$ cat config.mk
export PLATFORM = ihp-sg13g2
export DESIGN_NAME = icache_control
export DESIGN_NICKNAME = d
export VERILOG_FILES = /design/src/rtl/icache_pkg.sv /design/src/rtl/icache_perf_cnt.sv /design/src/rtl/icache_control.sv
export SDC_FILE = /design/constraint.sdc
export NUM_CORES = 1
export LEC_CHECK = 0
export BUFFER_PORTS_ARGS = -buffer_cell sg13g2_buf_2
export CAP_MARGIN = 20
export CORE_AREA = 17 17 80 83
export CTS_CLUSTER_SIZE = 7
export DETAILED_ROUTE_END_ITERATION = 8
export DIE_AREA = 0 0 97 100
export GPL_TIMING_DRIVEN = 0
export PLACE_DENSITY = 0.3
export RECOVER_POWER = 100
export SETUP_SLACK_MARGIN = 0.2
export SKIP_LAST_GASP = 1
export SYNTH_ARGS = -nofsm -noshare
export SYNTH_HDL_FRONTEND = slang
export SYNTH_SLANG_ARGS = --single-unit
$ cat constraint.sdc
create_clock -name clk -period 0.8 [get_ports clk]
set_input_delay 0.2 -clock clk [delete_from_list [all_inputs] [get_ports clk]]
set_output_delay 0.2 -clock clk [all_outputs]
set_load 0.01 [all_outputs]
$ cat src/rtl/icache_pkg.sv
// Shared types and constants for the instruction-cache controller.
// Victim selection lives here so the controller and any future users agree on it.
package icache_pkg;

  typedef enum logic [1:0] {
    IDLE   = 2'd0,
    LOOKUP = 2'd1,
    CHECK  = 2'd2,
    FETCH  = 2'd3
  } icache_state_t;

  localparam logic WAY0 = 1'b0;
  localparam logic WAY1 = 1'b1;

  localparam int COUNT_W = 32;

  // Prefer an empty way before evicting the LRU way.
  function automatic logic pick_victim(input logic [1:0] valid, input logic lru);
    logic way;
    if (!valid[0]) begin
      way = WAY0;
    end else if (!valid[1]) begin
      way = WAY1;
    end else begin
      way = lru;
    end
    return way;
  endfunction

endpackage

$ cat src/rtl/icache_perf_cnt.sv
// Saturating hit/miss counter pair for the instruction-cache controller.
// Only instantiated when ICACHE_PERF_CNT_EN is defined.
module icache_perf_cnt
  import icache_pkg::*;
(
  input  logic               clk,
  input  logic               rst,
  input  logic               hit_inc,
  input  logic               miss_inc,
  output logic [COUNT_W-1:0] hit_count,
  output logic [COUNT_W-1:0] miss_count
);

  localparam logic [COUNT_W-1:0] CNT_ONE = COUNT_W'(1);

  logic [1:0] inc;
  assign inc = {miss_inc, hit_inc};

  // Index 0 counts hits, index 1 counts misses; both stick at all-ones.
  for (genvar gi = 0; gi < 2; gi++) begin : g_cnt
    logic [COUNT_W-1:0] cnt_reg;
    always_ff @(posedge clk or negedge rst) begin
      if (!rst) begin
        cnt_reg <= '0;
      end else if (inc[gi] && (cnt_reg != '1)) begin
        cnt_reg <= cnt_reg + CNT_ONE;
      end
    end
  end

  assign hit_count  = g_cnt[0].cnt_reg;
  assign miss_count = g_cnt[1].cnt_reg;

endmodule

$ cat src/rtl/icache_control.sv
// Two-way instruction-cache controller: lookup, hit response, miss line fill.
// Define ICACHE_PERF_CNT_EN to add the hit_count/miss_count ports.
module icache_control
  import icache_pkg::*;
(
  input  logic       clk,
  input  logic       rst,
  input  logic       mem_read,
  output logic       mem_resp,
  input  logic [1:0] hit_datapath,
  input  logic [1:0] valid_out,
  input  logic       lru_output,
  output logic       pmem_read,
  input  logic       pmem_resp,
  output logic       write_enable_0,
  output logic       write_enable_1,
  output logic [1:0] load_tag,
  output logic [1:0] load_valid,
  output logic       load_lru,
  output logic       set_lru
`ifdef ICACHE_PERF_CNT_EN
  ,
  output logic [COUNT_W-1:0] hit_count,
  output logic [COUNT_W-1:0] miss_count
`endif
);

  icache_state_t state_reg, state_next;
  logic          victim_reg, victim_next;
  logic          fill;
  logic [1:0]    way_fill;

  always_ff @(posedge clk or negedge rst) begin
    if (!rst) begin
      state_reg  <= IDLE;
      victim_reg <= WAY0;
    end else begin
      state_reg  <= state_next;
      victim_reg <= victim_next;
    end
  end

  always_comb begin
    state_next  = state_reg;
    victim_next = victim_reg;
    mem_resp    = 1'b0;
    pmem_read   = 1'b0;
    fill        = 1'b0;
    load_lru    = 1'b0;
    set_lru     = 1'b0;
    case (state_reg)
      IDLE: begin
        if (mem_read) state_next = LOOKUP;
      end
      LOOKUP: begin
        state_next = mem_read ? CHECK : IDLE;
      end
      CHECK: begin
        if (!mem_read) begin
          state_next = IDLE;
        end else if (hit_datapath != 2'b00) begin
          // A dual hit is resolved to way 0, so way 0 only needs hit_datapath[0].
          mem_resp   = 1'b1;
          load_lru   = 1'b1;
          set_lru    = hit_datapath[0] ? ~WAY0 : ~WAY1;
          state_next = IDLE;
        end else begin
          victim_next = pick_victim(valid_out, lru_output);
          state_next  = FETCH;
        end
      end
      FETCH: begin
        pmem_read = 1'b1;
        if (pmem_resp) begin
          fill       = 1'b1;
          load_lru   = 1'b1;
          set_lru    = ~victim_reg;
          mem_resp   = 1'b1;
          state_next = IDLE;
        end
      end
      default: state_next = IDLE;
    endcase
  end

  for (genvar gi = 0; gi < 2; gi++) begin : g_way
    assign way_fill[gi] = fill && (victim_reg == 1'(gi));
  end

  assign write_enable_0 = way_fill[0];
  assign write_enable_1 = way_fill[1];
  assign load_tag       = way_fill;
  assign load_valid     = way_fill;

`ifdef ICACHE_PERF_CNT_EN
  logic hit_inc, miss_inc;
  assign hit_inc  = (state_reg == CHECK) && mem_read && (hit_datapath != 2'b00);
  assign miss_inc = (state_reg == CHECK) && mem_read && (hit_datapath == 2'b00);

  icache_perf_cnt u_perf_cnt (
    .clk        (clk),
    .rst        (rst),
    .hit_inc    (hit_inc),
    .miss_inc   (miss_inc),
    .hit_count  (hit_count),
    .miss_count (miss_count)
  );
`endif

endmodule

Yosys cells after proc, flatten, opt, wreduce, memory -nomap -nowiden
Index checks and enable logic that the tools add are counted.
{ "totals": {"reg_bits": 3, "inputBits": 9, "output_inout_bits": 10} }
{ "op_classes": {"eq_ne": 5, "muxes": 19, "bitwise_logic": 2, "reduce_logical": 6} }
{ "op_table": {"columns": ["operator", "n"], "rows": [
  ["$mux 1", 11],
  ["$mux 2", 5],
  ["$pmux 2 s4", 1],
  ["$eq 2x2->1 const B", 2],
  ["$ne 2x2->1 const B", 2],
  ["$pmux 1 s2", 2],
  ["$reduce_and 3->1", 1],
  ["$eq 2x1->1 const B", 1],
  ["$logic_and 1x1->1", 2],
  ["$logic_not 2->1", 1],
  ["$not 1->1", 2],
  ["$reduce_and 2->1", 1],
  ["$reduce_bool 2->1", 1]
]} }

Longest topological paths before layout
Gate-level depths: netlist of the first run.
{ "logic_depth": {"word_depth": 4, "depth_mapped": 5, "mapped_depth_nobuf": 4} }

Least setup slack after synthesis of the first run
No wires, ideal clock.
{ "synth_timing": {"path_type": "register to output", "start": "register state_reg[0]", "end": "output load_tag[0]", "arrival_time_ps": 662, "path_slack_ps": -62, "stages_incl_launch_ff": 6, "path_cell_list": "dfrbpq_1 nand2_1 inv_1 nand2_1 nor2_1 buf_1"} }
{ "synth_between": {"elab_chain_len": 3} }
{ "synth_rtl": {"columns": ["element", "line", "source"], "rows": [
  ["from (decl)", "icache_control.sv:28", "icache_state_t state_reg, state_next;"],
  ["from (signal assigned)", "icache_control.sv:38", "state_reg <= state_next;"],
  ["$eq 2x2->1", "icache_control.sv:51", "case (state_reg)"],
  ["$mux 1", "icache_control.sv:51", null],
  ["$logic_and 1x1->1", "icache_control.sv:87", "assign way_fill[gi] = fill && (victim_reg == 1'(gi));"],
  ["to (decl)", "icache_control.sv:17", "output logic [1:0] load_tag,"]
]} }
No other way between the ends.

Worst setup path after layout of the first run
Same ends and word-level chain as after synthesis.

==> results of run 1 <==
[metrics by stage]
| step | total power [W] | hold slack [ns] | setup WS [ns] | setup TNS [ns] |
|---|---|---|---|---|
| 2_1_floorplan | 0.0003426 | 0.2812 | 0.03054 | 0 |
| 3_3_place_gp | 0.0003981 | 0.3323 | -0.1097 | -0.2735 |
| 3_5_place_dp | 0.0003968 | 0.3288 | -0.1063 | -0.2599 |
| 4_1_cts | 0.0005693 | 0.2490 | -0.1400 | -1.035 |
| 5_1_grt | 0.0006113 | 0.2570 | -0.2196 | -1.876 |
| 6_report | 0.0005695 | 0.2568 | -0.1369 | -1.058 |
[cells by family after synthesis]
group           count (synthesis)
flops                           3
simple gates                   14
mux                             1
compound gates                  6
buf+inv                         9
[worst max-delay path, delay by kind of cell, from the launching register on]
family	cells	cell delay, ns
DFF	1	0.21
and+or+nand+nor	3	0.20
buffers and inverters	3	0.20
[cells in the final DEF (no fill, tap or decap), drive strengths merged]
cell / count
inv: 5
mux2: 1
nor2b: 1
nand2: 4
a22oi: 1
nand2b: 2
o21ai: 4
and2: 2
dfrbpq: 3
nor2: 4
a21oi: 1
nand3: 1
buf: 43
[worst min path at each step]
| stage | startpoint | end | slack [ns] | cells after the start |
|---|---|---|---|---|
| after floorplan | pmem_resp | state_reg[0] | 0.28 | 1 |
| after global placement | state_reg[1] | state_reg[0] | 0.33 | 2 |
| after detailed placement | state_reg[0] | state_reg[1] | 0.33 | 2 |
| after CTS | rst | victim_reg | 0.25 | 1 |
| after global routing | pmem_resp | state_reg[0] | 0.26 | 2 |
| final | pmem_resp | state_reg[0] | 0.26 | 2 |
[repair_timing]
item	4_1_cts	5_1_grt
pin swaps	3	0
setup buffers	17	0
hold buffers	0	0
resized for setup	4	1
endpoints found under the setup margin	12	13
[power by group through the flow]
stage / Clock (W) / Sequential, W / Combinational, W
floorplan: 0 / 0.000272 / 0.0000707
global placement: 0 / 0.000283 / 0.000115
detailed placement: 0 / 0.000283 / 0.000114
CTS: 0.000129 / 0.000275 / 0.000165
global route: 0.000146 / 0.000278 / 0.000187
finish: 0.000128 / 0.000274 / 0.000167
[final cells by class]
type                    count  area, um2  share of cell area (%)
flip-flops and latches      3      150.6                   18.65
multi-input cells          21      210.5                   26.07
inverters                   4      23.59                   2.921
plain buffers               5      45.36                   5.618
clock inverters             1      5.443                  0.6742
repair buffers             35      344.7                   42.70
clock buffers               3      27.22                   3.371
[metal layers]
| layer | global-route usage, % | vias up |
|---|---|---|
| Metal1 | - | 179 |
| Metal2 | 6.606 | 114 |
| Metal3 | 2.545 | 2 |
| Metal4 | 0 | 0 |
| Metal5 | 0 | - |
==> impl_metrics.toml, run 1 <==
[synth]
synthXorXnorAreaFrac_pct = 0
synthTopCellsByCount = "5 x buf_1, 4 x inv_1, 4 x nand2_1, 4 x nor2_1, 4 x o21ai_1"
synthDistinctLibCells = 13
synth_comb_area_leader = "simple AND/OR/NAND/NOR gates"
ys_ff_latch = 3
synth_warnings = 1
synth_most_common_cell = "buf_1"
synth-simple-area-share_pct = 29.36
muxShareOfSynthArea_pct = 4.588
synth.avg_cell_area_um2 = 11.99
synth_top_area_share_pct = 37.16
synth_ff_type = "dfrbpq_1"
synth_top_area_cell = "dfrbpq_1"
synthCells = 33
synth.area.top_cells = "dfrbpq_1 37%, buf_1 9.2%, o21ai_1 9.2%"
synth_nets = 42
synth-compound-area-share_pct = 14.21
netlist_area_um2 = 395.5
synth_seq_area_share_pct = 37.16

[placement]
dpl_cell_area_um2 = 593.3
dpl.hpwl_um = 979.1
gp_congestion = 0.4685
portBuffers = 18
dp_cells = 51

[timing]
drv_fanout = 0
period_needed_ns = 0.9369
final_hold_viol_count = 0
rsz0062_at_grt = "yes"
final.period_utilization_pct = 117.1
slew_headroom_pct = 95.01
timing.final.ws_setup_ns = -0.1369
setup_violations = 10
slew_violations = 0
fin_skew_ns = 0.003782
tightest_slew_ns = 0.1250
max_freq_mhz = 1067

[power]
seqPwrFrac_pct = 48.1
power.leakage_nw = 187.7
peakVddDrop_uv = 1518
clkPwrFrac_pct = 22.5
cell_internal_pwr_w = 0.0004210
switchingPower_w = 0.0001483
p_sw_share_pct = 26.04
comb_power_share_pct = 29.4
pwr_density_cell_nw_per_um2 = 705.3

[setup_path]
cp-start-kind = "register"
critPathLaunch = "state_reg[0]"
worstPathArrival_ns = 0.74
cp.required_ns = 0.60
r2r-start = "state_reg[0]"
cp-end-kind = "primary output"
critical_path_class = "reg2out"
cp_slowest_cell = "dfrbpq_2"
r2r_end = "state_reg[0]"
cp_common_cell = "nand2_2"
worst-r2r-cell-count = 9
r2r_slack_ns = -0.13
worstPathCellList = "nand2_2 > inv_2 > nand2_2 > nor2_2 > buf_2 > buf_8"
crit_path_max_incr_delay_ns = 0.21
cp-endpoint = "load_tag[0]"
cp_max_fo = 4

[routing]
firstDrtPassIters = 2
route.metal3.wl_um = 464
vias = 295
highest_layer = "Metal4"
wire_per_inst_um = 18.68
metal2Wirelength_um = 872
drt_wl_total_um = 1345
antenna_left = 0
drc_errors = 0
via_per_inst = 4.097
wl_metal4_um = 8
initialDrtViolationCount = 25

[clock_tree]
cts_buffers = 3
tritoncts = "built"
root_buffer = "buf_2"
clk_pin_slew_ns = 0.03
clock_latency_ns = 0.14
htree_num_levels = 1
numClockSinks = 3
cts.path.max_buffers = 2

[floorplanning]
taps = 0
initial_core_util_pct = 10.48
die_w_um = 97
rows = 16
dieArea_um2 = 9700
ios = 19
die_h_um = 100
coreArea_um2 = 3774

[final_layout]
utilization_pct = 21.39
postLayoutCellArea_um2 = 807.4
fillers = 289
fin_nets = 82
diodes = 0
layout-drive-gt1-share_pct = 48.61
final_cells = 72
area_delta_synth_final_pct = 104.1
largest_reg_flops = 2

[grt]
grt_usage_pct = 2.128
antenna_found_initial = 0
grt_pass1_wl_um = 2095
grt_overflow = 0
first_global_vias = 323
grt_max_degree = 6

[run_status]
status = "finished, violations left"
violations = "negative setup slack"

[hold_path]
hp-class = "in2reg"

[flow_run]
drv_cap = 0
No activity file was read; power rests on OpenSTA's default activity.
==> run 2, diff against run 1 <==
Settings changed: SKIP_LAST_GASP 1 to default.
==> run 2 against run 1 <==
Against the previous run:
- the run still ends with negative setup slack unresolved
- first-iteration DRC count unchanged
- clock-buffer cell count unchanged
- die area is the same
- critical path depth unchanged
- power grew 1.2%
- design area is 1.8% higher
- via count unchanged
- combinational power is 4% higher
- largest cell class unchanged
- highest routed layer unchanged
==> impl_metrics.toml, run 2 (synthesized netlist as in run 1, its figures left out) <==
[clock_tree]
clock_latency_ns = 0.14
cts.path.max_buffers = 2
cts_buffers = 3
htree_num_levels = 1
numClockSinks = 3
tritoncts = "built"
root_buffer = "buf_2"
hold_buffers = 0
clk_pin_slew_ns = 0.03

[timing]
slew_headroom_pct = 95.01
period_needed_ns = 0.9369
slew_violations = 0
fin_skew_ns = 0.003782
final.period_utilization_pct = 117.1
hold_slack_ns = 0.2568
max_freq_mhz = 1067
rsz0062_at_grt = "yes"
drv_fanout = 0
setup_violations = 10
tightest_slew_ns = 0.1250
timing.final.ws_setup_ns = -0.1369
final_hold_viol_count = 0

[setup_path]
cp_common_cell = "nand2_2"
cp.required_ns = 0.60
r2r-start = "state_reg[0]"
worst-r2r-cell-count = 9
critPathTopFamily = "flip-flops"
cp_slowest_cell = "dfrbpq_2"
worstPathArrival_ns = 0.74
crit_path_max_incr_delay_ns = 0.21
cp-start-kind = "register"
path_buf_inv = 3
cp-end-kind = "primary output"
worstPathCellList = "nand2_2 > inv_2 > nand2_2 > nor2_2 > buf_2 > buf_8"
r2r_slack_ns = -0.13
critical_path_class = "reg2out"
cp_max_fo = 4
r2r_end = "state_reg[0]"

[power]
power.leakage_nw = 187.1
peakVddDrop_uv = 1518
pwr_density_cell_nw_per_um2 = 701.4

[final_layout]
area_delta_synth_final_pct = 107.8
layout-drive-gt1-share_pct = 48.61
postLayoutCellArea_um2 = 821.9
final_cells = 72
layout_commonest_cell = "buf_2"
fin_nets = 82
mostFrequentLayoutCells = "21 x buf_2, 17 x buf_1, 5 x buf_8, 4 x inv_1, 4 x o21ai_1"
largest_reg_flops = 2
diodes = 0

[grt]
antenna_found_initial = 0
grt_usage_pct = 2.128
grt_overflow = 0
first_global_vias = 323
grt_max_degree = 6
grt_pass1_wl_um = 2095

[run_status]
violations = "negative setup slack"
status = "finished, violations left"

[floorplanning]
coreArea_um2 = 3774
dieArea_um2 = 9700
ios = 19
initial_core_util_pct = 10.48
die_w_um = 97
taps = 0
rows = 16
die_h_um = 100

[routing]
via_per_inst = 4.097
drc_errors = 0
initialDrtViolationCount = 25
drt_wl_total_um = 1354
vias = 295
firstDrtPassIters = 2
wire_per_inst_um = 18.81
antenna_left = 0

[placement]
dpl.hpwl_um = 979.1
place_ws_ns = -0.1063
portBuffers = 18
dp_cells = 51
gp_congestion = 0.4685
dpl_cell_area_um2 = 593.3

[hold_path]
hp-class = "in2reg"
hp-start = "pmem_resp"
hold-path-endpoint = "state_reg[0]"
min_path_cells = 2

[flow_run]
drv_cap = 0
[run 2: worst reg2reg max path, stage delays in order (launching register included)]
cell      delay [ns]
dfrbpq_2        0.21
nand2_2         0.06
buf_1           0.07
buf_1           0.07
buf_1           0.07
buf_1           0.07
buf_1           0.06
buf_1           0.06
buf_1           0.06
o21ai_1         0.07
[run 2: per-stage QoR]
step                      total power [W]  setup TNS [ns]  utilization [%]
after CTS                       0.0005693          -1.035            21.39
after global routing            0.0006181          -1.875            21.78
after detailed placement        0.0003968         -0.2599            15.72
after global placement          0.0003981         -0.2735            15.72
final                           0.0005765          -1.061            21.78
after floorplan                 0.0003426               0                -
[run 2: report_power, final]
group	total, W	internal [W]	switching [W]
logic	0.000174	0.0000983	0.0000759
clock network	0.000128	0.0000769	0.0000512
registers	0.000274	0.000252	0.0000224
total	0.000577	0.000427	0.000149
[run 2: area by class of cell]
| class | instances | area (um2) |
|---|---|---|
| plain buffers | 5 | 45.36 |
| fillers | 289 | 2952 |
| flip-flops and latches | 3 | 150.6 |
| clock inverters | 1 | 5.443 |
| inverters | 4 | 23.59 |
| multi-input cells | 21 | 210.5 |
| repair buffers | 35 | 359.3 |
| clock buffers | 3 | 27.22 |
[run 2: worst max-delay path by stage]
stage / slack [ns] / start / depth (start not counted) / to
after floorplan: 0.03 / mem_read / 4 / mem_resp
after global placement: -0.11 / mem_read / 6 / mem_resp
after detailed placement: -0.11 / hit_datapath[0] / 6 / mem_resp
after CTS: -0.14 / state_reg[0] / 6 / load_tag[0]
after global routing: -0.22 / state_reg[0] / 6 / load_tag[0]
final: -0.14 / state_reg[0] / 6 / load_tag[0]
[run 2: routing by layer]
metal / routed length (um) / GRT usage, % / vias to the layer above
Metal2: 880 / 6.606 / 114
Metal1: - / - / 179
Metal3: 466 / 2.545 / 2
Metal4: 8 / 0 / 0
Metal5: 0 / 0 / -
[run 2: what timing repair did]
action	in CTS	in global routing
endpoints found under the setup margin	12	13
gates resized for setup	4	2
setup buffers	17	0
pin swaps	3	0
==> run 3, diff against run 2 <==
Settings changed: REMOVE_ABC_BUFFERS from default to 1.
==> run 3 against run 2 <==
Against the previous run:
- the run still ends with negative setup slack unresolved
- critical path type is now reg2reg
- utilization down 3.8 points
- non-clock buffer count down 9
- largest power group unchanged
- register-to-register slack better by 0.04 ns
==> impl_metrics.toml, run 3 (synthesized netlist as in run 1, its figures left out) <==
[timing]
setup_violations = 11
max_freq_mhz = 1119
final_hold_viol_count = 0
period_needed_ns = 0.8937
fin_skew_ns = 0.001367
timing.final.ws_setup_ns = -0.09366
hold_slack_ns = 0.2569
slew_violations = 0
slew_headroom_pct = 94.88
rsz0062_at_grt = "yes"
tightest_slew_ns = 0.1284
final.period_utilization_pct = 111.7
drv_fanout = 0

[clock_tree]
cts_buffers = 3
root_buffer = "buf_2"
clock_latency_ns = 0.13
htree_num_levels = 1
numClockSinks = 3
clk_pin_slew_ns = 0.03
tritoncts = "built"
cts.path.max_buffers = 2

[floorplanning]
initial_core_util_pct = 10.48
rows = 16
taps = 0
coreArea_um2 = 3774
dieArea_um2 = 9700
ios = 19
die_w_um = 97
die_h_um = 100

[flow_run]
drv_cap = 0

[final_layout]
area_delta_synth_final_pct = 71.56
layout_commonest_cell = "buf_2"
mostFrequentLayoutCells = "21 x buf_2, 13 x buf_1, 4 x o21ai_1, 3 x inv_1, 3 x dfrbpq_2"
diodes = 0
largest_reg_flops = 2
layout-drive-gt1-share_pct = 50.79
fillers = 292
fin_nets = 73

[routing]
drt_wl_total_um = 1226
initialDrtViolationCount = 8
antenna_left = 0
wire_per_inst_um = 19.46
firstDrtPassIters = 3
via_per_inst = 4.333
vias = 273
drc_errors = 0

[run_status]
status = "finished, violations left"
violations = "negative setup slack"

[power]
peakVddDrop_uv = 2321
totalPowerFinal_w = 0.0005382
pwr_density_cell_nw_per_um2 = 793.0
power.leakage_nw = 193.1

[grt]
grt_overflow = 0
grt_pass1_wl_um = 1951
grt_usage_pct = 2.006
antenna_found_initial = 0
grt_max_degree = 6
first_global_vias = 315

[setup_path]
cp-start-kind = "register"
worstPathArrival_ns = 0.90
cp-end-kind = "register"
cp_max_fo = 4
cp.required_ns = 0.80
critical_path_class = "reg2reg"

[placement]
portBuffers = 18
dpl.hpwl_um = 975.8
gp_congestion = 0.4699

[hold_path]
hp-class = "in2reg"
run 3: where the power goes:
part           internal [W]  switching [W]
clock network     0.0000767      0.0000448
logic             0.0000710      0.0000687
registers          0.000255      0.0000217
total              0.000403       0.000135
run 3: through the flow:
stage	utilization [%]	setup WS [ns]	setup TNS, ns	cells	area [um2]
final	17.98	-0.09366	-0.7716	63	678.6
after global routing	17.98	-0.1566	-1.473	63	678.6
after CTS	17.74	-0.08722	-0.7926	62	669.5
after detailed placement	13.85	-0.07625	-0.6399	46	522.5
after global placement	13.85	-0.07355	-0.5651	46	522.5
after floorplan	-	-0.03297	-0.1978	28	359.3
run 3: area by class of cell:
type	count	area, um2	share of cell area (%)
Clock buffer	3	27.22	4.011
Clock inverter	1	5.443	0.8021
Inverter	4	25.40	3.743
Multi-Input combinational cell	21	210.5	31.02
Sequential cell	3	152.4	22.46
Timing Repair Buffer	31	257.6	37.97
run 3: worst max-delay path: stages, from the launching register on:
cell and delay [ns]:
dfrbpq_2 0.21, nand2_2 0.06, buf_1 0.07, buf_1 0.06, buf_1 0.06, buf_1 0.06
buf_1 0.06, buf_1 0.06, buf_1 0.06, o21ai_1 0.07
run 3: final timing paths:
check / endpoint / startpoint / slack, ns / depth (start not counted)
max: state_reg[0] / state_reg[0] / -0.09 / 9
max in group asynchronous: state_reg[0] / rst / 0.50 / 1
min in group asynchronous: victim_reg / rst / 0.28 / 1
max reg2reg: state_reg[0] / state_reg[0] / -0.09 / 9
min reg2reg: victim_reg / victim_reg / 0.34 / 1
min: state_reg[0] / pmem_resp / 0.26 / 2
run 3: timing repair:
item,4_1_cts,5_1_grt
pin swaps,6,3
setup buffers,12,1
endpoints found under the setup margin,12,13
hold buffers,0,0
gates resized for setup,8,2
run 3: metal layers:
layer	wire, um	global-route usage (%)	up-vias
Metal5	0	0	-
Metal4	0	0	0
Metal3	537	2.886	0
Metal2	689	5.541	111
Metal1	-	-	162
